### config.mk
export PLATFORM = asap7
export DESIGN_NAME = cl_memdut_scrubber
export DESIGN_NICKNAME = d
export VERILOG_FILES = /design/src/rtl/cl_memdut_scrubber.sv
export SDC_FILE = /design/constraint.sdc
export NUM_CORES = 1
export LEC_CHECK = 0
export BUFFER_PORTS_ARGS = -buffer_cell BUFx4_ASAP7_75t_R
export CELL_PAD_IN_SITES_DETAIL_PLACEMENT = 1
export CELL_PAD_IN_SITES_GLOBAL_PLACEMENT = 2
export CORE_MARGIN = 2
export CORE_UTILIZATION = 27
export CORNER = TC
export DETAILED_ROUTE_END_ITERATION = 7
export PLACE_DENSITY_LB_ADDON = 0.1
export SETUP_SLACK_MARGIN = 10.0
export SYNTH_ARGS = -nofsm -noshare
export SYNTH_HDL_FRONTEND = slang
export SYNTH_SLANG_ARGS = --single-unit
export TNS_END_PERCENT = 20
### constraint.sdc
# times in ps, capacitances in fF
create_clock -name clk -period 554 [get_ports clk]
set_input_delay 83.1 -clock clk [delete_from_list [all_inputs] [get_ports clk]]
set_output_delay 83.1 -clock clk [all_outputs]
set_load 0.5 [all_outputs]
### src/rtl/cl_memdut_scrubber.sv
`timescale 1ns/1ps
// cl_memdut_scrubber
// Zero-fill scrubber for the memdut DDR path. Walks a fixed address window
// with one AXI write burst in flight at a time (AW, then W beats, then B),
// and reports progress (address, state, done, error count) to the scrub
// control bus. Only the AXI write channels are driven. Every output comes
// straight from a flop; the next value is derived from the next FSM state so
// that outputs change on the same edge as the state.
module cl_memdut_scrubber #(
    parameter logic [63:0] MEM_BASE  = 64'h0,
    parameter logic [63:0] MEM_SIZE  = 64'h4_0000_0000,
    parameter int unsigned BURST_LEN = 64,
    parameter logic [15:0] SCRB_ID   = 16'h0
) (
    input  logic         clk,
    input  logic         rst_n,
    // scrub control bus
    input  logic         scrb_enable,
    output logic [63:0]  scrb_addr,
    output logic [2:0]   scrb_state,
    output logic         scrb_done,
    output logic [15:0]  scrb_err_cnt,
    // AXI write address channel
    output logic [15:0]  awid,
    output logic [63:0]  awaddr,
    output logic [7:0]   awlen,
    output logic [2:0]   awsize,
    output logic         awvalid,
    input  logic         awready,
    // AXI write data channel
    output logic [15:0]  wid,
    output logic [511:0] wdata,
    output logic [63:0]  wstrb,
    output logic         wlast,
    output logic         wvalid,
    input  logic         wready,
    // AXI write response channel
    input  logic [15:0]  bid,
    input  logic [1:0]   bresp,
    input  logic         bvalid,
    output logic         bready
);

    // 64-byte beats; a burst never crosses a 4 KB boundary given an aligned base
    localparam logic [63:0] BURST_BYTES = 64'(BURST_LEN) * 64'd64;
    localparam logic [63:0] END_ADDR    = MEM_BASE + MEM_SIZE;
    localparam logic [7:0]  LAST_BEAT   = 8'(BURST_LEN - 1);
    localparam logic [7:0]  AWLEN_VAL   = 8'(BURST_LEN - 1);
    localparam logic [2:0]  AWSIZE_64B  = 3'd6;

    typedef enum logic [2:0] {
        S_IDLE = 3'd0,
        S_ADDR = 3'd1,
        S_DATA = 3'd2,
        S_RESP = 3'd3,
        S_DONE = 3'd4
    } state_e;

    state_e        state_q, state_d;
    logic [63:0]   addr_q, addr_d;
    logic [15:0]   err_q, err_d;
    logic [7:0]    beat_q, beat_d;
    logic [63:0]   addr_inc;

    logic          awvalid_q, awvalid_d;
    logic          wvalid_q, wvalid_d;
    logic          wlast_q, wlast_d;
    logic          bready_q, bready_d;
    logic          done_q, done_d;
    logic [63:0]   awaddr_q, awaddr_d;
    logic [7:0]    awlen_q, awlen_d;
    logic [2:0]    awsize_q, awsize_d;
    logic [15:0]   awid_q, awid_d;
    logic [15:0]   wid_q, wid_d;
    logic [63:0]   wstrb_q, wstrb_d;

    logic          aw_hs, w_hs, b_hs;

    // Responses are matched by order, not by ID: only one burst is ever open
    logic          unused_bid;
    assign unused_bid = ^bid;

    assign aw_hs    = awvalid_q & awready;
    assign w_hs     = wvalid_q & wready;
    assign b_hs     = bready_q & bvalid;
    assign addr_inc = addr_q + BURST_BYTES;

    // Next-state logic: burst sequencing, address walk and error counting
    always_comb begin
        state_d = state_q;
        addr_d  = addr_q;
        err_d   = err_q;
        beat_d  = beat_q;
        case (state_q)
            S_IDLE: begin
                if (scrb_enable) begin
                    addr_d  = MEM_BASE;
                    err_d   = '0;
                    state_d = S_ADDR;
                end
            end
            S_ADDR: begin
                if (aw_hs) begin
                    beat_d  = '0;
                    state_d = S_DATA;
                end
            end
            S_DATA: begin
                if (w_hs) begin
                    beat_d = beat_q + 8'd1;
                    if (beat_q == LAST_BEAT) begin
                        state_d = S_RESP;
                    end
                end
            end
            S_RESP: begin
                // Abort is only honoured here, once the open burst is fully closed
                if (b_hs) begin
                    if ((bresp != 2'b00) && (err_q != 16'hFFFF)) begin
                        err_d = err_q + 16'd1;
                    end
                    addr_d = addr_inc;
                    if (addr_inc == END_ADDR) begin
                        state_d = S_DONE;
                    end else if (scrb_enable) begin
                        state_d = S_ADDR;
                    end else begin
                        state_d = S_IDLE;
                    end
                end
            end
            S_DONE: begin
                if (!scrb_enable) begin
                    state_d = S_IDLE;
                end
            end
            default: state_d = S_IDLE;
        endcase
    end

    // Output next values follow the next state so they switch on the same edge
    always_comb begin
        awvalid_d = (state_d == S_ADDR);
        wvalid_d  = (state_d == S_DATA);
        bready_d  = (state_d == S_RESP);
        done_d    = (state_d == S_DONE);
        wlast_d   = (state_d == S_DATA) && (beat_d == LAST_BEAT);
        awaddr_d  = awaddr_q;
        awlen_d   = awlen_q;
        awsize_d  = awsize_q;
        awid_d    = awid_q;
        wid_d     = wid_q;
        wstrb_d   = wstrb_q;
        // addr_d is constant throughout ADDR, so AW payload holds under stall
        if (state_d == S_ADDR) begin
            awaddr_d = addr_d;
            awlen_d  = AWLEN_VAL;
            awsize_d = AWSIZE_64B;
            awid_d   = SCRB_ID;
        end
        if (state_d == S_DATA) begin
            wid_d   = SCRB_ID;
            wstrb_d = '1;
        end
    end

    // FSM and status registers
    always_ff @(posedge clk or negedge rst_n) begin
        if (!rst_n) begin
            state_q <= S_IDLE;
            addr_q  <= '0;
            err_q   <= '0;
            beat_q  <= '0;
        end else begin
            state_q <= state_d;
            addr_q  <= addr_d;
            err_q   <= err_d;
            beat_q  <= beat_d;
        end
    end

    // AXI channel and status output registers
    always_ff @(posedge clk or negedge rst_n) begin
        if (!rst_n) begin
            awvalid_q <= 1'b0;
            wvalid_q  <= 1'b0;
            wlast_q   <= 1'b0;
            bready_q  <= 1'b0;
            done_q    <= 1'b0;
            awaddr_q  <= '0;
            awlen_q   <= '0;
            awsize_q  <= '0;
            awid_q    <= '0;
            wid_q     <= '0;
            wstrb_q   <= '0;
        end else begin
            awvalid_q <= awvalid_d;
            wvalid_q  <= wvalid_d;
            wlast_q   <= wlast_d;
            bready_q  <= bready_d;
            done_q    <= done_d;
            awaddr_q  <= awaddr_d;
            awlen_q   <= awlen_d;
            awsize_q  <= awsize_d;
            awid_q    <= awid_d;
            wid_q     <= wid_d;
            wstrb_q   <= wstrb_d;
        end
    end

    assign scrb_addr    = addr_q;
    assign scrb_state   = state_q;
    assign scrb_done    = done_q;
    assign scrb_err_cnt = err_q;

    assign awid    = awid_q;
    assign awaddr  = awaddr_q;
    assign awlen   = awlen_q;
    assign awsize  = awsize_q;
    assign awvalid = awvalid_q;

    // Scrub payload is always zero, in and out of reset
    assign wdata  = '0;
    assign wid    = wid_q;
    assign wstrb  = wstrb_q;
    assign wlast  = wlast_q;
    assign wvalid = wvalid_q;

    assign bready = bready_q;

endmodule

==> results.tsv, run 1 <==
metric	value	unit
syn_inst	1673	
fin_nets	2053	
post-route-util	31.1	%
synth_compound_area_share	17.0	%
cp-start-kind	register	
ir_worst_vdd	3900	uV
synth_comb_area_leader	buffers and inverters	
ant_nets	0	
clk_pin_slew	14	ps
dp_hpwl	5500	um
track_usage	8.23	%
worstPathRequired	613	ps
finalPower	1.68	mW
cap_violations	0	
viasPerCell	6.20	
clockBufferDepth	2	
ctsHoldBuffers	0	
synth_cell_types	35	
dieArea	929	um^2
crit_fanout	12	
io_buffers	231	
grt_max_degree	75	
coreArea	692	um^2
final_cell_mix	547 x TIELOx1, 230 x BUFx4, 213 x INVx1	
start_util	27.4	%
powerDensity	7790	nW/um^2
syn_area_per_cell	0.113	um^2
stdcell_count	2285	
rows	97	
ctsHtreeMaxLevel	4	
gr-usage-m2	16.7	%
vias	14173	
slew_viol_final	0	
routedWlPerCell	2.92	um
clock.fmax	1870	MHz
grt_pass1_vias	13060	
yosys.area_share.simple	17.2	%
drt_iter0_drc	213	
ys_warn_count	1	
whs	23.3	ps
grt_use_m4	4.58	%
synthArstFlopShare	100	%
setup_tns	0	ps
nFillCells	4239	
final-setup-viol-count	0	
end_kind	register	
numCtsBuffers	17	
gp_congestion	0.558	
antennaDiodeCount	0	
ioPinCount	795	
insertion_delay	92	ps
syn-cell-area	189	um^2
die_w	30.5	um
worstMarginPinSlew	235	ps
crit_type	register to register	
dpl.cell_count	2233	
synth-main-ff-cell	DFFASRHQNx1	
synth_area_leader_cell	DFFASRHQNx1	
die_h	30.5	um
slew-limit-headroom	26.5	%
status	complete, no violations	
synth_xor_area_share	1.78	%
drive_gt1_share	24.3	%
dr.pass1.iters	4	
synth.top_cells.by_area	DFFASRHQNx1 32%, BUFx2 26%, AOI221x1 5.4%	
clockRootBuffer	BUFx8	
synth_seq_area_share	32.3	%
syn_to_final_growth	13.7	%
cp_data_arrival_time	593	ps
grt_pass1_wl	9260	um
grt_busiest_layer	M2	
fin_crit	534	ps
grt-ovfl-total	0	
yosys.area_share.adder	0	%
routed_wl	6670	um
cts_sinks	161	
p_leak	177	nW
cts_tree	done	
drcViolationCount	0	
synth_top_area_share	32.3	%
min_period_over_period	96.4	%
grtUsagem3	15.5	%
hold_violations	0	
hold_path_class	input pin to async pin	
rsz0062_at_grt	no	
ys_ff_latch	161	
final_common_cell	TIELOx1	
fin_worst_skew	19.1	ps
==> per-layer routing <==
layer	part of all wire [%]	routed length [um]	up-vias
M1	-	-	4894
M2	37	2490	7670
M3	44	2950	1119
M4	10	690	490
M5	8.0	535	0
M6	0	0	0
M7	0	0	-
==> power by group <==
part | internal, mW | total, mW | switching (mW)
clock network | 0.259 | 0.414 | 0.155
logic | 0.371 | 0.805 | 0.434
registers | 0.382 | 0.457 | 0.0755
==> timing repair <==
item                       CTS  global route
setup buffers                0            19
setup endpoints to repair    0            39
gates resized for setup      0             4
==> Yosys cell counts, types with 3 or more instances <==
cell / instances
OR3x1: 61
AO21x1: 65
NAND2x1: 21
INVx1: 214
OR2x2: 23
AO32x1: 5
AND4x1: 31
DFFASRHQNx1: 161
OAI21x1: 34
AOI221x1: 50
BUFx2: 665
AOI22x1: 6
BUFx6f: 3
OR4x1: 37
OA21x2: 67
NAND3x1: 3
NOR3x1: 8
BUFx12f: 5
OA211x2: 8
XNOR2x2: 21
OA22x2: 3
AND2x2: 26
BUFx3: 6
AO221x1: 5
AND5x1: 12
AND3x1: 66
OR5x1: 15
AOI21x1: 11
NOR2x1: 34
==> worst paths after layout <==
path                                from               end  slack [ps]  depth (start not counted)
hold reg to reg                 awlen[0]          awlen[0]          56                          1
setup / recovery           scrb_addr[28]        awaddr[44]          20                         12
hold / removal                     rst_n          wstrb[0]          23                          1
min in group clk                  bvalid            bready          47                          3
max in group asynchronous          rst_n  scrb_err_cnt[15]         397                          2
setup reg to reg           scrb_addr[28]        awaddr[44]          20                         12
==> stage by stage <==
step / setup slack (ps) / instance area (um^2)
after floorplan: 44.8 / 220
after global placement: 14.9 / 206
after detailed placement: 16.9 / 206
after CTS: 12.9 / 213
after global routing: 10.7 / 215
final: 20.1 / 215
==> flip-flops by register name (all words and copies together), names as in the netlist <==
| name | count |
|---|---|
| scrb_err_cnt | 16 |
| scrb_state | 2 |
| bready | 1 |
| scrb_done | 1 |
| beat_q | 8 |
| scrb_addr | 64 |
| awvalid | 1 |
| awlen | 1 |
| wvalid | 1 |
| wlast | 1 |
| awaddr | 64 |
| wstrb | 1 |
==> critical path, stage by stage (launching register included) <==
cell         delay, ps
DFFASRHQNx1         82
OR5x1               54
OR4x1               46
OR2x2               34
BUFx6f              26
OR4x1               44
XNOR2x2             31
OA211x2             42
AND2x4              27
OAI21x1             19
BUFx6f              25
BUFx12f             24
AO221x1             28
==> layout make-up <==
class	instances	area [um^2]	area share, %
clock inverter	6	0.496	0.230
multi-input combinational	617	68.1	31.6
clock buffer	26	6.77	3.14
sequential	161	61.0	28.4
timing repair buffer	310	31.4	14.6
inverter	214	9.37	4.36
tap	243	7.09	3.29
tie	708	31.0	14.4
==> kinds of logic (layout without fill, tap and decap cells) <==
| kind of cell | Yosys count | in the layout |
|---|---|---|
| buf+inv | 893 | 556 |
| simple gates | 339 | 339 |
| compound gates | 257 | 257 |
| flops | 161 | 161 |
| xor+xnor | 21 | 21 |
| other cells | 2 | 708 |
No activity file was read; power rests on OpenSTA's default activity.
==> inputs of run 2 (changes only) <==
--- a/config.mk
+++ b/config.mk
@@ -5,6 +5,7 @@
 export SDC_FILE = /design/constraint.sdc
 export NUM_CORES = 1
 export LEC_CHECK = 0
+export ABC_AREA = 1
 export BUFFER_PORTS_ARGS = -buffer_cell BUFx4_ASAP7_75t_R
 export CELL_PAD_IN_SITES_DETAIL_PLACEMENT = 1
 export CELL_PAD_IN_SITES_GLOBAL_PLACEMENT = 2
==> run 2 against run 1 <==
Compared with the run above:
- clock power shrank 3%
- area after synthesis rose by 7.0%
- global-route usage is 0.78 points lower
- design area grew 6.8%
- sequential power decreased by 52%
- hold slack lost 12 ps
- die area is 6.0% higher
- wire length fell by 6.6%
==> results.tsv, run 2 <==
metric	value	unit	change
synth_comb_area_leader	simple AND/OR/NAND/NOR gates		
final_area	230	um^2	+6.8%
p_leak	194	nW	+9.8%
final_common_cell	TIELOx1		
ctsHtreeMaxLevel	4		unchanged
synth.top_cells.by_area	DFFASRHQNx1 30%, BUFx2 24%, NAND2x1 9.8%		
synth_top_area_share	30.2	%	-2.1 points
dp_hpwl	5230	um	-4.9%
crit_path_start	scrb_addr[17]		
syn_inst	1806		+7.9%
ioPinCount	795		unchanged
stdcell_count	2427		+6.2%
synth_cell_types	35		unchanged
insertion_delay	94	ps	+2 ps
cts_sinks	161		unchanged
drive_gt1_share	24.4	%	+0.16 points
fin_nets	2187		+6.5%
cp_data_arrival_time	586	ps	-8 ps
viasPerCell	5.47		-12%
grt_pass1_vias	12702		-2.7%
die_w	31.4	um	+3.0%
vias	13277		-6.3%
ant_nets	0		unchanged
drcViolationCount	0		unchanged
clk_pin_slew	15	ps	about the same
hold_violations	0		unchanged
power_frac_seq	20.5	%	-6.8 points
worstMarginPinSlew	217	ps	-18.1 ps
clockBufferDepth	2		unchanged
synth_most_common_cell	BUFx2		
worstPathRequired	619	ps	+6 ps
final-setup-viol-count	0		unchanged
yosys.area_share.adder	0	%	unchanged
clock.fmax	1920	MHz	+2.6%
dieArea	985	um^2	+6.0%
timing.rr.start	scrb_addr[17]		
post-route-util	31.2	%	+0.047 points
grt_max_degree	77		+2.7%
finalPower	1.08	mW	-36%
synth_seq_area_share	30.2	%	-2.1 points
ys_ff_latch	161		unchanged
m2_length	2370	um	-4.6%
grt-ovfl-total	0		unchanged
layout_setup_ws	33.6	ps	+13.5 ps
syn_area_per_cell	0.112	um^2	-0.91%
fin_worst_skew	19.9	ps	+0.804 ps
cts_tree	done		
coreArea	738	um^2	+6.7%
ys_warn_count	1		unchanged
final_cell_mix	547 x TIELOx1, 230 x BUFx4, 222 x NAND2x1		
syn-cell-area	202	um^2	+7.0%
end_kind	register		
die_h	31.4	um	+3.0%
synth_area_leader_cell	DFFASRHQNx1		
slew-limit-headroom	32.1	%	+5.6 points
crit_fanout	8		-4
yosys-top-cells-count	654 x BUFx2, 226 x NAND2x1, 211 x INVx1, 161 x DFFASRHQNx1, 139 x NOR2x1		
dr_wl_m4	859	um	+24%
ir_worst_vdd	2910	uV	-25%
routed_wl	6230	um	-6.6%
status	complete, no violations		
cp-start-kind	register		
setup_tns	0	ps	unchanged
combPwrFrac	42.3	%	-5.7 points
drt_iter0_drc	181		-15%
grt_pass1_wl	8950	um	-3.4%
hold_path_class	input pin to async pin		
synthArstFlopShare	100	%	unchanged
p_switching	0.502	mW	-24%
fin_crit	520	ps	-13.5 ps
whs	11.6	ps	-11.7 ps
ctsHoldBuffers	0		unchanged
crit_type	register to register		
powerDensity	4680	nW/um^2	-40%
m3WireLength	2540	um	-14%
routedWlPerCell	2.57	um	-12%
dpl.cell_count	2360		+5.7%
pre_cts_ws	-1.78	ps	-18.7 ps
placed_area	218	um^2	+5.8%
antennaDiodeCount	0		unchanged
gp_congestion	0.546		-2.2%
synth-main-ff-cell	DFFASRHQNx1		
min_period_over_period	93.9	%	-2.4 points
dr.pass1.iters	4		unchanged
clockRootBuffer	BUFx8		
yosys.area_share.simple	30.1	%	+13 points
rsz0062_at_grt	no		
pwr-share-clk	37.2	%	+13 points
track_usage	7.44	%	-0.78 points
rows	100		+3.1%
synth_compound_area_share	8.43	%	-8.6 points
synth_xor_area_share	1.76	%	-0.015 points
syn_to_final_growth	13.6	%	
cap_violations	0		unchanged
p_int	0.574	mW	-43%
netSwitchingFraction	46.7	%	+7.0 points
io_buffers	231		unchanged
slew_viol_final	0		unchanged
numCtsBuffers	17		unchanged
start_util	27.4	%	+0.074 points
==> run 2: worst paths after layout <==
kind                                  to  slack (ps)  cells after the start
hold / removal                awaddr[54]          12                      1
min in group clk               scrb_done          34                      3
setup reg to reg              awaddr[39]          34                     19
hold reg to reg                 awlen[0]          57                      1
max in group asynchronous  scrb_state[1]         353                      2
setup / recovery              awaddr[39]          34                     19
==> run 2: power by group through the flow <==
stage	clock network (mW)	logic [mW]	registers, mW
6_report	0.400	0.455	0.221
5_1_grt	0.425	0.488	0.222
4_1_cts	0.411	0.424	0.221
3_5_place_dp	0	0.421	0.227
3_3_place_gp	0	0.423	0.227
2_1_floorplan	0	0.420	0.225
==> run 2: layer usage <==
metal | track usage, % | part of all wire (%) | vias to the layer above
M1 | - | - | 4847
M2 | 15.1 | 38 | 7053
M6 | 0 | 0 | 0
M4 | 5.98 | 14 | 388
M7 | 0 | 0 | -
M5 | 3.30 | 7.3 | 6
M3 | 12.8 | 41 | 983
==> run 2: cell type report <==
| type | count | area (um^2) |
|---|---|---|
| Fill cell | 4537 | 508 |
| Multi-Input combinational cell | 758 | 82.3 |
| Sequential cell | 161 | 61.0 |
| Timing Repair Buffer | 302 | 31.5 |
| Tie cell | 708 | 31.0 |
| Inverter | 215 | 9.51 |
| Tap cell | 251 | 7.32 |
| Clock buffer | 17 | 5.31 |
| Clock inverter | 15 | 1.97 |
==> run 2: repair_timing <==
action | in CTS | in global routing
pin swaps | 11 | 26
cloned | 0 | 1
setup endpoints to repair | 20 | 52
setup buffers | 12 | 23
resized for setup | 8 | 12
==> run 2: kinds of logic (layout without fill, tap and decap cells) <==
family | Yosys count | after routing
compound gates | 143 | 143
xor+xnor | 22 | 22
buf+inv | 885 | 549
flops | 161 | 161
other cells | 2 | 708
simple gates | 593 | 593
==> run 2: critical path, stage by stage (launching register included) <==
cell	delay (ps)
DFFASRHQNx1	69
NOR2x1	27
NAND2x1	29
NOR2x2	29
NAND2x2	31
BUFx6f	24
NOR3x2	17
NAND2x1	24
NAND2x1	13
NAND2x1	21
INVx1	13
NAND2x1	15
NOR2x1	12
NAND2x1	19
OAI21x1	16
AOI21x1	26
BUFx3	38
BUFx12f	28
NAND2x2	13
NAND2x2	10
==> inputs of run 3 (changes only) <==
--- a/config.mk
+++ b/config.mk
@@ -13,7 +13,7 @@
 export CORE_UTILIZATION = 27
 export CORNER = TC
 export DETAILED_ROUTE_END_ITERATION = 7
-export PLACE_DENSITY_LB_ADDON = 0.1
+export PLACE_DENSITY = 0.87
 export SETUP_SLACK_MARGIN = 10.0
 export SYNTH_ARGS = -nofsm -noshare
 export SYNTH_HDL_FRONTEND = slang
==> run 3 against run 2 <==
Compared with the run above:
- fmax down 3.0%
- power rose by 0.46%
- cell count barely moved
- register-to-register slack got worse by 16 ps
- largest cell class unchanged
- design area rose by 0.62%
- sequential share of layout area decreased by 0.16 points
- critical path type unchanged
- clock power is 5% higher
- flip-flop and latch count unchanged
- critical endpoint is now awaddr[24]
==> results.tsv, run 3 (synthesis gave the netlist of run 2 again) <==
metric	value	unit	change
clock.fmax	1860	MHz	-3.0%
ioPinCount	795		unchanged
dpl.cell_count	2355		-0.21%
register_area	61.0	um^2	unchanged
die_h	31.4	um	unchanged
start_util	27.4	%	unchanged
clockRootBuffer	BUFx8		
grt_pass1_wl	8710	um	-2.7%
critPathTopFamily	simple AND/OR/NAND/NOR gates		
worstMarginPinSlew	190	ps	-27.5 ps
slew_viol_final	0		unchanged
pre_cts_ws	6.96	ps	+8.74 ps
grt_max_degree	85		+10%
syn_to_final_growth	14.3	%	
coreArea	738	um^2	unchanged
hold_violations	0		unchanged
slew-limit-headroom	40.7	%	+8.6 points
r2r_slack	18	ps	-16 ps
track_usage	7.23	%	-0.21 points
min_period_over_period	96.8	%	+2.9 points
insertion_delay	85	ps	-9 ps
io_buffers	231		unchanged
path_cells	NOR2x1, NAND2x1, NOR2x2, BUFx6f, NAND3x2, NOR2x2, BUFx6f, AOI21x1, NOR2x1, BUFx3, INVx1, NAND2x1, NOR2x1, NAND2x1, NOR2x1, AOI21x1, OAI21x1, BUFx12, NAND2x1, NAND2x2		
drcViolationCount	0		unchanged
routed_wl	6090	um	-2.2%
antennaDiodeCount	0		unchanged
timing.rr.start	scrb_addr[17]		
dr_wl_m4	872	um	+1.5%
p_leak	195	nW	+0.83%
cts_sinks	161		unchanged
drt_iter0_drc	225		+24%
multi_input_area	82.4	um^2	+0.14%
numCtsBuffers	17		unchanged
m3WireLength	2620	um	+3.5%
fin_worst_skew	8.21	ps	-11.7 ps
dr.pass1.iters	4		unchanged
placed_area	217	um^2	-0.23%
status	complete, no violations		
rows	100		unchanged
cp-start-kind	register		
ant_nets	0		unchanged
grt-ovfl-total	0		unchanged
grt_pass1_vias	12947		+1.9%
post-route-util	31.3	%	+0.19 points
viasPerCell	5.53		+1.1%
final-setup-viol-count	0		unchanged
clockBufferDepth	2		unchanged
nFillCells	4433		-2.3%
ir_worst_vdd	5470	uV	+88%
clk_pin_slew	16	ps	about the same
powerDensity	4670	nW/um^2	-0.16%
die_w	31.4	um	unchanged
setup_tns	0	ps	unchanged
crit_buf_inv	5		+1
drive_gt1_share	24.6	%	+0.12 points
m2_length	2140	um	-9.9%
reg2regPathDepth	20		+1
finalPower	1.08	mW	+0.46%
final_area	231	um^2	+0.62%
final_cell_mix	547 x TIELOx1, 230 x BUFx4, 217 x NAND2x1		
fin_crit	536	ps	+16.0 ps
crit_fanout	41		+33
layout_setup_ws	17.6	ps	-16.0 ps
dp_hpwl	5170	um	-1.1%
hold_path_class	input pin to async pin		
slowest_delay	74	ps	+5 ps
whs	19.7	ps	+8.14 ps
timing.rr.end	awaddr[24]		
rsz0062_at_grt	yes		
stdcell_count	2429		+0.082%
gp_congestion	0.555		+1.6%
worstPathRequired	615	ps	-4 ps
cap_violations	0		unchanged
vias	13430		+1.2%
crit_type	register to register		
cts_tree	done		
slowest_stage	DFFASRHQNx1		
cp_data_arrival_time	598	ps	+12 ps
fin_nets	2189		+0.091%
end_kind	register		
dieArea	985	um^2	unchanged
final_common_cell	TIELOx1		
routedWlPerCell	2.51	um	-2.3%
ctsHtreeMaxLevel	4		unchanged
## run 3: changes by cell type in the layout (fill, tap and decap cells not counted), moves of 3 or more
cell,delta
NAND2x2,+5
NOR2x2,-3
INVx8,+3
NAND2x1,-5
INVx3,-3
NOR2x1,+3
## run 3: power by group
part,switching (mW),leakage [nW],internal [mW]
Combinational,0.310,162,0.131
Sequential,0.00902,22.8,0.212
Clock,0.192,11.0,0.226
Total,0.511,195,0.569
## run 3: repair_timing
item                                   CTS  global route
hold buffers                             0             1
cloned                                   0             1
setup endpoints to repair               40            62
setup buffers                            3            36
pin swaps                                2            23
resized for setup                        2            22
endpoints found under the hold margin    0             4
## run 3: layout make-up
| class | count | area share (%) |
|---|---|---|
| inverter | 215 | 4.10 |
| clock inverter | 15 | 1.26 |
| sequential | 161 | 26.4 |
| timing repair buffer | 304 | 13.8 |
| multi-input combinational | 758 | 35.6 |
| clock buffer | 17 | 2.29 |
| tie | 708 | 13.4 |
| tap | 251 | 3.16 |
## run 3: worst max path at each step
stage          depth (start not counted)         end     startpoint
2_1_floorplan                         19  awaddr[22]  scrb_addr[22]
3_3_place_gp                          19   awaddr[0]  scrb_addr[13]
3_5_place_dp                          19   awaddr[2]  scrb_addr[13]
4_1_cts                               17  awaddr[36]  scrb_addr[13]
5_1_grt                               20  awaddr[24]  scrb_addr[17]
6_report                              20  awaddr[24]  scrb_addr[17]
## run 3: per-layer routing
metal | vias up | global-route usage (%) | part of all wire, %
M1 | 4852 | - | -
M2 | 7099 | 13.8 | 35
M3 | 1066 | 13.1 | 43
M4 | 409 | 5.77 | 14
M5 | 4 | 3.29 | 7.4
M6 | 0 | 0 | 0
M7 | - | 0 | 0
## run 3: worst reg2reg max path, stage delays in order (launching register included)
cell and delay (ps):
DFFASRHQNx1 74, NOR2x1 29, NAND2x1 30, NOR2x2 22
BUFx6f 25, NAND3x2 22, NOR2x2 26, BUFx6f 25
AOI21x1 16, NOR2x1 22, BUFx3 25, INVx1 9
NAND2x1 10, NOR2x1 13, NAND2x1 11, NOR2x1 14
AOI21x1 15, OAI21x1 20, BUFx12 36, NAND2x1 53
NAND2x2 18
